==> src/rtl/rv32i_types.sv <==
// Shared RV32I types: base opcode constants and the instruction-queue entry record.
package rv32i_types;

   localparam logic [6:0] OP_LUI    = 7'b0110111;
   localparam logic [6:0] OP_AUIPC  = 7'b0010111;
   localparam logic [6:0] OP_JAL    = 7'b1101111;
   localparam logic [6:0] OP_JALR   = 7'b1100111;
   localparam logic [6:0] OP_BRANCH = 7'b1100011;
   localparam logic [6:0] OP_LOAD   = 7'b0000011;
   localparam logic [6:0] OP_STORE  = 7'b0100011;
   localparam logic [6:0] OP_IMM    = 7'b0010011;
   localparam logic [6:0] OP_REG    = 7'b0110011;

   typedef struct packed {
      logic [31:0] pc;
      logic [31:0] instr;
   } iq_entry_t;

endpackage

==> src/rtl/instr_queue_mem.sv <==
// Instruction queue storage: one synchronous write port, one asynchronous read port.
// Kept apart from the pointer logic so it can later map onto SRAM or LUTRAM.
module instr_queue_mem
   import rv32i_types::*;
#(
   parameter int DEPTH = 16,
   parameter int PTR_W = $clog2(DEPTH)
) (
   input  logic             clk,
   input  logic             we,
   input  logic [PTR_W-1:0] waddr,
   input  iq_entry_t        wdata,
   input  logic [PTR_W-1:0] raddr,
   output iq_entry_t        rdata
);

   iq_entry_t mem [DEPTH];

   // Contents need no reset; validity is tracked by the pointers.
   always_ff @(posedge clk) begin
      if (we) begin
         mem[waddr] <= wdata;
      end
   end

   assign rdata = mem[raddr];

endmodule

==> src/rtl/instr_queue.sv <==
// Circular FIFO between fetch and issue with show-ahead head outputs and
// pre-extracted opcode/funct7 fields for reservation-station steering.
module instr_queue
   import rv32i_types::*;
#(
   parameter  int DEPTH = 16,
   localparam int PTR_W = $clog2(DEPTH)
) (
   input  logic           clk,
   input  logic           rst_n,
   input  logic           flush,
   input  logic           push,
   input  logic [31:0]    push_instr,
   input  logic [31:0]    push_pc,
   output logic           full,
   input  logic           pop,
   output logic           instr_valid,
   output logic [31:0]    instr,
   output logic [31:0]    pc,
   output logic [6:0]     opcode,
   output logic [6:0]     funct7,
   output logic [PTR_W:0] count
);

   logic [PTR_W:0] head;
   logic [PTR_W:0] tail;
   logic           empty;
   logic           push_ok;
   logic           pop_ok;
   iq_entry_t      wr_entry;
   iq_entry_t      head_entry;

   // Flags depend only on the registered pointers; the MSB is the wrap bit.
   assign empty       = (head == tail);
   assign full        = (head[PTR_W-1:0] == tail[PTR_W-1:0]) && (head[PTR_W] != tail[PTR_W]);
   assign instr_valid = !empty;
   assign count       = tail - head;

   assign push_ok = push && !full;
   assign pop_ok  = pop && !empty;

   always_ff @(posedge clk or negedge rst_n) begin
      if (!rst_n) begin
         head <= '0;
         tail <= '0;
      end else if (flush) begin
         head <= '0;
         tail <= '0;
      end else begin
         if (push_ok) begin
            tail <= tail + 1'b1;
         end
         if (pop_ok) begin
            head <= head + 1'b1;
         end
      end
   end

   assign wr_entry = '{pc: push_pc, instr: push_instr};

   instr_queue_mem #(
      .DEPTH (DEPTH),
      .PTR_W (PTR_W)
   ) u_mem (
      .clk   (clk),
      .we    (push_ok && !flush),
      .waddr (tail[PTR_W-1:0]),
      .wdata (wr_entry),
      .raddr (head[PTR_W-1:0]),
      .rdata (head_entry)
   );

   assign instr  = head_entry.instr;
   assign pc     = head_entry.pc;
   assign opcode = head_entry.instr[6:0];
   assign funct7 = head_entry.instr[31:25];

endmodule

==> config.mk <==
export PLATFORM = asap7
export DESIGN_NAME = instr_queue
export DESIGN_NICKNAME = d
export VERILOG_FILES = /design/src/rtl/rv32i_types.sv /design/src/rtl/instr_queue_mem.sv /design/src/rtl/instr_queue.sv
export SDC_FILE = /design/constraint.sdc
export NUM_CORES = 1
export LEC_CHECK = 0
export BUFFER_PORTS_ARGS = -buffer_cell BUFx2_ASAP7_75t_R
export CORE_MARGIN = 1.5
export CORE_UTILIZATION = 50
export CORNER = WC
export DETAILED_ROUTE_END_ITERATION = 7
export PLACE_DENSITY = 0.69
export SLEW_MARGIN = 15
export SYNTH_ARGS = -nofsm -noshare
export SYNTH_HDL_FRONTEND = slang
export SYNTH_HIERARCHICAL = 1
export SYNTH_MINIMUM_KEEP_SIZE = 0
export SYNTH_SLANG_ARGS = --single-unit
==> constraint.sdc <==
# times in ps, capacitances in fF
create_clock -name clk -period 690 [get_ports clk]
set_clock_uncertainty 5 [all_clocks]
set_input_delay 103.5 -clock clk [delete_from_list [all_inputs] [get_ports clk]]
set_output_delay 103.5 -clock clk [all_outputs]
set_load 5 [all_outputs]
==> run summary, run 1 <==
The flow ran to the end, but the final reports show violations. The final reports fail on negative setup slack. For this design the ratio of total power to cell area is 4915 nW/µm².

The final wirelength is 15650 µm. In the final layout, the share of cells above drive strength 1 is 0.2663. The clock reaches the later pin of the worst-skew pair after 156 ps. The number of cells in the finished layout apart from fillers is 5848.

The overall fraction of global-route tracks in use came out at 0.1057. STA classifies the critical path endpoint as an output pin. For this run, the detailed router's first-pass iteration total came to 4.

The initial core utilization is 0.5044. The worst hold-check path type is primary input to flip-flop. The path with the worst hold slack has its endpoint at u_mem/mem[14][17].

The period utilization is 1.070. The first routing iteration left 1407 violations. The number of top-level design ports is 154. The count of port buffers added during placement came out at 153.

The number of library cell types mapped by synthesis came out at 36. The worst-case reg-to-reg path depth is 10. The cell area after placement is 688.4 µm². Among all stages on the critical path, the largest delay is contributed by DFFASRHQNx1_ASAP7_75t_R. The remaining max-slew budget at the tightest pin is 0.2819. The routability congestion estimate from global placement is 0.5501. For this run the aggregate overflow at the end of global routing stands at 0. For the worst setup path, the data arrival time is 630 ps.

Across the run, the number of max-cap violations was 0. In this run the critical register-to-register path is captured at u_mem/mem[15][22]. The biggest cell delay along the critical path is 93 ps. The die outline height came out at 40.26 µm. The region available for standard cell placement spans 1376 µm². The H-tree generated during clock tree synthesis spans 2 levels. The buffer depth of the longest clock path came out at 3.

The floorplan has 137 rows. The post-detailed-route wirelength per cell came out at 2.676 µm. Setup violations remaining at the end of the flow were counted as 81. The synthesized design contains 1034 register bits. Across all setup checks in the final design, the least slack found is -48.01 ps. The total half-perimeter wirelength after legalization and detailed placement came out at 8359 µm. After detailed routing, the wire length on M2 is 6503 µm. The highest achievable clock rate came out at 1355 MHz. The leakage power of the design is 10120 nW. The max-slew violation count is 0. The number of sinks on the clock net came out at 1034. The register-to-register path setup slack is 10 ps.

The tree is rooted in a BUFx8_ASAP7_75t_R. Traced cell by cell, the critical path runs through BUFx6f, INVx8, BUFx12f, BUFx12f, BUFx6f, BUFx6f, NAND2x1, OA211x2, OA33x2, AND2x4, BUFx6f. Setup repair after global routing could not meet its margin everywhere. The final-stage net count is 5533. The total length of routed M3 wires is 7310 µm. In this run the remaining antenna-violating nets after routing total 0. TritonCTS built the clock tree. The average size of a mapped cell came out at 0.1280 µm². The pin count of the biggest net entering global routing is 93. The startpoint identified for the worst register-to-register timing path is head[1]. The placed cell count is 5578. By instance count, the cell type seen most on the critical path is BUFx6f_ASAP7_75t_R. The total number of yosys warnings is 33. The worst ir drop on vdd is 3.116 mV. The floorplan step defined a die boundary enclosing 1621 µm². The first-pass GRT wire length came out at 22270 µm.

The total via count in the routed design is 46280. The worst hold path begins at push_instr[17]. The final instance area came out at 750.8 µm². After synthesis the cells add up to 694.2 µm². The synthesis-to-finish area growth is 8.147%. The start-to-end type of the worst setup path is flip-flop to output pin. The number of buffers created by CTS came out at 56. Clock-pin slew was measured on the worst setup and hold paths at 24 ps.

Detailed routing placed a total of 1567 µm of wire on M4. The count of fill cells added during filler insertion is 6858. The final hold violation count is 0. For the pin with the worst max-slew slack, the measured transition is 229.8 ps.

After detailed routing, the number of remaining DRC violations is 0. The shortest period the worst path allows is 738.0 ps. The horizontal extent of the die is 40.26 µm. The via count of the first global-routing pass is 40240.

The antenna diode count is 0. After detailed routing, the number of vias per cell comes to 7.913. The worst hold path stage count came out at 2. The kind of start point of the critical path is a flip-flop. The maximum fanout along the worst path is 8.

The post-synthesis instance total is 5422. The sequential fraction of the synthesis area is 0.4356. Data on the critical path is required at its endpoint by 582 ps.
## per-layer routing
layer	share of wire	track usage
M2	0.42	0.2685
M3	0.47	0.2123
M4	0.10	0.02021
M5	0.017	0.01307
M6	0	0
M7	0	0
## layout make-up
type | instances | area [µm²] | area share
Clock buffer | 94 | 23.17 | 0.03086
Inverter | 532 | 23.78 | 0.03167
Tie cell | 10 | 0.4374 | 0.0005826
Sequential cell | 1034 | 302.4 | 0.4028
Clock inverter | 7 | 0.5540 | 0.0007379
Tap cell | 343 | 10.00 | 0.01332
Multi-Input combinational cell | 3348 | 324.2 | 0.4318
Timing Repair Buffer | 477 | 65.95 | 0.08784
Timing Repair inverter | 3 | 0.3353 | 0.0004467
## critical path, delay by kind of cell, from the launching register on
kind            cells  cell delay [ps]
compound gates      2              116
simple gates        2               43
buf+inv             7              209
flops               1               93
## Yosys cell counts, drive strengths merged
library cell,number,area share
TIEHI,1,0.000063
XOR2,4,0.00095
DFFHQN,1024,0.43
AND2,68,0.014
OA21,133,0.020
OR4,3,0.00044
AND5,10,0.0019
FA,2,0.00059
OAI21,2,0.00034
MAJ,2,0.00038
OR5,2,0.00034
AND4,3,0.00044
NAND2,644,0.081
OA211,513,0.086
AO21,899,0.11
BUF,507,0.065
OR3,6,0.00076
AOI21,6,0.0010
NOR2,898,0.11
DFFASRHQN,10,0.0055
AND3,15,0.0019
INV,532,0.034
XNOR2,7,0.0016
OA33,128,0.027
OR2,3,0.00038
## cell usage in the layout, fill, tap and decap left out, types with 9 or more instances in the layout
cell	n
AND5x1_ASAP7_75t_R	9
BUFx12f_ASAP7_75t_R	79
BUFx3_ASAP7_75t_R	34
BUFx2_ASAP7_75t_R	180
NAND2x2_ASAP7_75t_R	16
BUFx6f_ASAP7_75t_R	120
BUFx10_ASAP7_75t_R	18
OA33x2_ASAP7_75t_R	128
BUFx16f_ASAP7_75t_R	64
OA21x2_ASAP7_75t_R	133
AND3x1_ASAP7_75t_R	14
NAND2x1_ASAP7_75t_R	628
OA211x2_ASAP7_75t_R	513
TIEHIx1_ASAP7_75t_R	10
AND2x4_ASAP7_75t_R	65
AO21x1_ASAP7_75t_R	899
BUFx4f_ASAP7_75t_R	39
BUFx4_ASAP7_75t_R	10
BUFx5_ASAP7_75t_R	14
NOR2x1_ASAP7_75t_R	898
DFFHQNx1_ASAP7_75t_R	1024
DFFASRHQNx1_ASAP7_75t_R	10
INVx1_ASAP7_75t_R	522
## worst max-delay path by stage
stage	startpoint	slack, ps	end
floorplan	head[0]	86	instr[25]
global placement	head[1]	54	instr[24]
detailed placement	head[0]	45	u_mem/mem[15][22]
CTS	head[1]	-61	pc[26]
global route	head[1]	-73	pc[30]
finish	head[1]	-48	pc[30]
## report_power, final
group | internal, mW | switching (mW)
clock network | 0.549 | 0.476
registers | 1.63 | 0.102
logic | 0.536 | 0.390
## cell families (layout without fill, tap and decap cells)
family	after synthesis	count (layout)	share of synthesized area
AO/OA/AOI/OAI	1681	1681	0.2473
AND/OR/NAND/NOR	1652	1652	0.2144
other	1	10	0.00006301
XOR/XNOR	11	11	0.002583
flip-flops	1034	1034	0.4356
buffers and inverters	1039	1113	0.09913
adder cells (fa/ha/maj)	4	4	0.0009661
## flip-flops by register name, indices dropped and copies added, names as in the netlist
name / count
tail: 5
head: 5
u_mem/mem: 1024
## stage by stage
| stage | setup slack (ps) | power [mW] | hold slack (ps) | setup TNS (ps) | utilization |
|---|---|---|---|---|---|
| 6_report | -48.01 | 3.690 | 12.29 | -2828 | 0.5455 |
| 5_1_grt | -72.83 | 3.779 | -0.4471 | -4940 | 0.5455 |
| 4_1_cts | -61.41 | 3.628 | 0.1437 | -3943 | 0.5319 |
| 3_5_place_dp | 44.94 | 2.573 | 91.88 | 0 | 0.5002 |
| 3_3_place_gp | 53.70 | 2.570 | 92.44 | 0 | 0.5002 |
| 2_1_floorplan | 85.84 | 2.466 | 70.25 | 0 | - |
## what timing repair did
item | in CTS | in global routing
hold endpoints to repair | 578 | 5
cloned | 29 | 54
resized for setup | 317 | 238
setup buffers | 15 | 16
pin swaps | 13 | 30
setup endpoints to repair | 81 | 198
hold buffers | 55 | 1
(Power assumes the default switching activity.)
==> run 2: changes to the inputs <==
- MAX_ROUTING_LAYER: not set -> M5
- clock period: 690 -> 771 ps (I/O delays scaled with it)
==> run summary, run 2 (synthesized netlist as in run 1, its figures left out) <==
The buffer depth of the longest clock path came out at 3. The pin count of the biggest net entering global routing came out at 100. After detailed routing, the average wire length per cell comes to 2.567 µm. The detail-routed via count per cell came out at 7.813.

The horizontal extent of the die came out at 40.26 µm. The clock-pin slew reported for the worst setup and hold paths after clock tree synthesis is 29 ps. The critical path arrival came out at 684 ps. The number of iterations in the first detailed-routing pass came out at 5.

Setup repair after global routing could not meet its margin everywhere. The synthesis-to-finish area growth came out at 5.441%. For the worst setup path, the data required time is 650 ps. The count of port buffers added during placement is 153. The cell area after placement came out at 687.5 µm². The standard-cell row count is 137. The checks that failed: negative setup slack. The combined flip-flop and latch cell area is 302.4 µm². The final hold violation count came out at 0.

For this design the top-level I/O count stands at 154. After legalization and detailed placement, the total HPWL measured 8388 µm. Setup violations remaining at the end of the flow were counted as 32. For the final routed database, the setup TNS stands at -416.6 ps.

Along the worst hold path, the cell count comes to 2. The library cell used most frequently in the layout, excluding fill and tap cells, is DFFHQNx1_ASAP7_75t_R. In the final layout, the share of cells above drive strength 1 is 0.2503. The number of nets with antenna violations after routing came out at 0. TritonCTS built the clock tree. The final instance area came out at 732.0 µm². The setup path with the least slack is of type flip-flop to output pin. The multi-input combinational cell area came out at 323.2 µm². The final-stage net count came out at 5437.

The initial core utilization is 0.5044. The worst setup path is launched from a flip-flop. The register with the most flip-flops in the layout has 1024 of them. The number of buffers created by CTS came out at 57. The placeable core region is 1376 µm². The minimum setup slack in the final design is -33.27 ps. The via count of the first global-routing pass came out at 39790.

The first-iteration detailed-routing DRC count is 1520. The die outline height is 40.26 µm. The max-slew violation count came to 0.

The first-pass GRT wire length came out at 21760 µm. The count of fill cells added during filler insertion is 6791. The period utilization is 1.043.

The worst hold path belongs to the class primary input to flip-flop. At the later pin of the worst-skew pair, clock insertion delay measures 161 ps. The worst ir drop on vdd came out at 3.097 mV. The overall fraction of global-route tracks in use came out at 0.1341.

The number of max-cap violations is 0. After layout, the minimum clock period comes to 804.3 ps. The top cell types in the final layout, fill and taps aside, are DFFHQNx1_ASAP7_75t_R (1024), AO21x1_ASAP7_75t_R (899), NOR2x1_ASAP7_75t_R (898), NAND2x1_ASAP7_75t_R (643), INVx1_ASAP7_75t_R (524). The worst-case reg-to-reg path depth came out at 10. The H-tree depth came out at 2. For this design, the sink count on the clock tree is 1034. The total via count in the routed design came out at 44970. The antenna diode count came out at 0. The actual transition at the worst max-transition pin came out at 273.6 ps.

The power density relative to cell area is 4534 nW/µm². The tree is rooted in a BUFx8_ASAP7_75t_R. The final wirelength is 14780 µm. The total overflow left after global routing is 0. Static timing analysis puts the maximum clock frequency at 1243 MHz. The maximum fanout along the worst path came out at 99. At the end of routability-driven placement, the weighted congestion stood at 0.5914. The largest registers in the layout are u_mem/mem (1024), head (5), tail (5). The detailed-route DRC error count is 0. Ranked by flip-flop count, first place goes to u_mem/mem. The area of the die is 1621 µm². The analysis attributes to cell leakage a power of 9389 nW.

Measured against its own limit, the worst slew margin works out to 0.1451. STA classifies the critical path endpoint as an output pin. The run finished, with violations left.
==> run 2: cell types whose count changed in the layout (fill, tap and decap cells not counted), sizes merged <==
cell     before  now
BUF         571  472
INV         542  548
CKINVDC       0    1
==> run 2: repair_timing <==
item                                    CTS  global route
endpoints found under the setup margin   80            79
setup buffers                             6            20
hold buffers                              6             1
cloned                                    7            27
endpoints found under the hold margin    12             2
pin swaps                                 0            26
gates resized for setup                  96           188
==> run 2: through the flow <==
step	instances	utilization	power [mW]	setup WS (ps)	hold slack, ps
6_report	5756	0.5319	3.319	-33.27	12.95
5_1_grt	5756	0.5319	3.403	-40.95	1.262
4_1_cts	5708	0.5232	3.287	-8.936	1.311
3_5_place_dp	5583	0.4996	2.304	82.86	91.83
3_3_place_gp	5583	0.4996	2.302	86.88	92.25
2_1_floorplan	5431	-	2.208	154.7	82.40
==> run 2: path summary, 6_finish.rpt <==
kind,slack (ps),endpoint,from
max,-33,instr[31],head[0]
min,13,u_mem/mem[8][53],push_pc[21]
max reg2reg,0.4,u_mem/mem[3][18],head[1]
min reg2reg,93,u_mem/mem[13][57],u_mem/mem[13][57]
max in group asynchronous,705,head[2],rst_n
min in group asynchronous,18,head[4],rst_n
==> run 2: critical path, cell delays in order, from the launching register on <==
cell,delay [ps]
DFFASRHQNx1_ASAP7_75t_R,109
INVx4_ASAP7_75t_R,22
BUFx3_ASAP7_75t_R,35
BUFx16f_ASAP7_75t_R,38
OA211x2_ASAP7_75t_R,117
OA33x2_ASAP7_75t_R,66
AND2x4_ASAP7_75t_R,36
BUFx6f_ASAP7_75t_R,31
==> run 2: cell type report <==
cell class | instances | share of cell area
multi-input cells | 3348 | 0.4415
flip-flops and latches | 1034 | 0.4131
tie cells | 10 | 0.0005975
clock inverters | 13 | 0.001892
repair buffers | 379 | 0.06117
well taps | 343 | 0.01366
clock buffers | 93 | 0.03523
inverters | 532 | 0.03237
repair inverters | 4 | 0.0005179
==> run 2: layer usage <==
layer	vias to the layer above	GRT usage	wire, µm
M1	17790	-	-
M2	24760	0.2626	6305
M3	2196	0.2059	6860
M4	220	0.01894	1320
M5	0	0.01395	290
M6	0	-	0
M7	-	-	0
==> run 2: where the power goes <==
group,switching (mW),leakage [nW],internal [mW],total [mW]
clock,0.441,574,0.563,1.00
combinational,0.329,5410,0.429,0.764
sequential,0.0916,3410,1.46,1.55
==> run 3: changes to the inputs <==
- SKIP_LAST_GASP: not set -> 1
==> run summary, run 3 (synthesized netlist as in run 1, its figures left out) <==
The minimum setup slack in the final design came out at -32.38 ps. The routability congestion estimate from global placement is 0.5914. More flip-flops sit in one register than any other, and that register is u_mem/mem. The worst ir drop on vdd came out at 3.037 mV. The max-slew violation count is 0. For this configuration, the core starts out at a cell density of 0.5044.

The final hold violation count is 0. The part of the total power dissipated in sequential elements is 0.469. The root cell of the clock tree is BUFx8_ASAP7_75t_R. The placeable core region is 1376 µm². The H-tree was split into 2 levels. Setup repair after global routing could not meet its margin everywhere. In this run the power density over the cells is 4524 nW/µm².

The antenna diode count is 0. The leakage power of the design is 9349 nW. The count of nets left with antenna violations once routing finished came out at 0. The first-pass GRT wire length is 21760 µm. The flip-flop count of the largest register, all copies and words added came out at 1024. The placed cell count is 5583. The maximum fanout along the worst path is 99. The M4 global-route usage came out at 0.01894. The start-to-end type of the worst setup path is flip-flop to output pin.

The overall fraction of global-route tracks in use came out at 0.1341. TritonCTS built the clock tree. The cell-internal power is 2.436 mW. Of the available clock period, the critical path in the final layout requires 1.042. The total half-perimeter wirelength after legalization and detailed placement came out at 8388 µm.

The routed design has 14770 µm of wire. The remaining max-slew budget at the tightest pin is 0.1623. The actual transition at the worst max-transition pin came out at 268.1 ps.

The die is 40.26 µm tall. The share of total power dissipated in combinational logic is 0.227. In the global route stage, M2 resource usage came out at 0.2626. In this run the most used layer during global routing was M2. The detail-routed via count per cell came out at 7.816. The pin count of the biggest net entering global routing is 100.

The number of cells in the finished layout apart from fillers is 5756. The number of max-cap violations is 0. The flow ran to the end, but the final reports show violations. The number of iterations in the first detailed-routing pass is 4. The clock-pin slew reported for the worst setup and hold paths after clock tree synthesis came out at 29 ps. The number of top-level design ports is 154. The number of buffers created by CTS came out at 57.

The floorplan has 137 rows. The count of port buffers added during placement came out at 153. Before CTS, the worst setup slack after placement is 82.86 ps. Of the cells placed in the final design, the portion with a size suffix greater than 1 is 0.2501. The largest registers in the layout are u_mem/mem (1024), head (5), tail (5). The setup violation total in the final timing report came out at 27. The die is 40.26 µm wide.

The clock net in this run drives a total of 1034 sinks. For this run the aggregate overflow at the end of global routing stands at 0. Leaving out fill and tap cells, the most frequent cell in the layout is DFFHQNx1_ASAP7_75t_R. The area of the die is 1621 µm². STA classifies the critical path startpoint as a flip-flop.

The total via count in the routed design is 44990. The data required time of the worst path came out at 650 ps. For this run, the slowest stage of the critical path takes 112 ps.

The M3 track utilization from global routing is 0.2059. The critical path goes through INVx4, BUFx3, BUFx16f, OA211x2, OA33x2, AND2x4, BUFx2. On the critical path, the stage with the largest delay is an instance of OA211x2_ASAP7_75t_R. The worst setup path is captured at an output pin. The synthesis-to-finish area growth is 5.234%. The critical path arrival is 683 ps. Static timing analysis puts the maximum clock frequency at 1245 MHz. The net switching power of the design came out at 0.8600 mW.

The detailed router finished its first iteration with 1522 violations. The clock reaches the later pin of the worst-skew pair after 161 ps. The final-stage net count came out at 5437. The top cell types in the final layout, fill and taps aside, are DFFHQNx1_ASAP7_75t_R (1024), AO21x1_ASAP7_75t_R (899), NOR2x1_ASAP7_75t_R (898), NAND2x1_ASAP7_75t_R (644), INVx1_ASAP7_75t_R (524). The clock passes through at most 3 buffers. The clock power share is 0.304. The shortest period the worst path allows is 803.4 ps. The worst hold-check path type is primary input to flip-flop. The checks that failed: negative setup slack. The via count of the first global-routing pass is 39790. After detailed routing, the number of remaining DRC violations is 0. The share of total power consumed by net switching came out at 0.2602. After detailed routing, the average wire length per cell comes to 2.566 µm.
[run 3: cell types whose count changed in the layout (fill, tap and decap cells not counted)]
| cell | before | now |
|---|---|---|
| BUFx4f_ASAP7_75t_R | 31 | 21 |
| NAND2x2_ASAP7_75t_R | 1 | 0 |
| BUFx2_ASAP7_75t_R | 185 | 216 |
| BUFx3_ASAP7_75t_R | 48 | 38 |
| BUFx6f_ASAP7_75t_R | 48 | 37 |
| NAND2x1_ASAP7_75t_R | 643 | 644 |
[run 3: worst paths after layout]
path / to / from / cells after the start / slack [ps]
max: funct7[6] / head[0] / 7 / -32
min: u_mem/mem[8][53] / push_pc[21] / 2 / 13
max reg2reg: u_mem/mem[3][18] / head[1] / 10 / 2
min reg2reg: u_mem/mem[1][61] / u_mem/mem[1][61] / 2 / 93
max in group asynchronous: head[2] / rst_n / 4 / 705
min in group asynchronous: head[4] / rst_n / 4 / 18
[run 3: layout make-up]
| type | count | area, µm² |
|---|---|---|
| fill | 6792 | 645.7 |
| timing repair buffer | 379 | 43.39 |
| inverter | 532 | 23.69 |
| tap | 343 | 10.00 |
| tie | 10 | 0.4374 |
| clock inverter | 13 | 1.385 |
| timing repair inverter | 4 | 0.3791 |
| multi-input combinational | 3348 | 323.1 |
| sequential | 1034 | 302.4 |
| clock buffer | 93 | 25.79 |
[run 3: worst max-delay path, delay by kind of cell, from the launching register on]
kind,cells,cell delay [ps]
AO/OA/AOI/OAI,2,178
flip-flops,1,109
buffers and inverters,4,138
AND/OR/NAND/NOR,1,36
[run 3: metal layers]
layer	vias to the layer above	wire, µm
M3	2151	6849
M2	24820	6325
M7	-	0
M5	0	296
M1	17790	-
M6	0	0
M4	220	1299
[run 3: metrics by stage]
| step | power, mW | utilization | hold WS [ps] | TNS, ps | area, µm² |
|---|---|---|---|---|---|
| 2_1_floorplan | 2.208 | - | 82.40 | 0 | 694.6 |
| 3_3_place_gp | 2.302 | 0.4996 | 92.25 | 0 | 687.5 |
| 3_5_place_dp | 2.304 | 0.4996 | 91.83 | 0 | 687.5 |
| 4_1_cts | 3.287 | 0.5232 | 1.311 | -374.4 | 720.0 |
| 5_1_grt | 3.390 | 0.5308 | 1.262 | -1446 | 730.6 |
| 6_report | 3.305 | 0.5308 | 12.66 | -323.2 | 730.6 |
[run 3: what timing repair did]
item                                    4_1_cts  5_1_grt
resized for setup                            96      124
hold buffers                                  6        1
cloned                                        7       27
pin swaps                                     0       21
setup buffers                                 6       20
endpoints found under the setup margin       80       79
endpoints found under the hold margin        12        2
[run 3: power groups by stage]
stage          Combinational, mW  Clock, mW  Sequential, mW
3_3_place_gp               0.710          0            1.59
5_1_grt                    0.782       1.05            1.56
2_1_floorplan              0.624          0            1.58
4_1_cts                    0.724       1.01            1.55
6_report                   0.750       1.00            1.55
3_5_place_dp               0.712          0            1.59
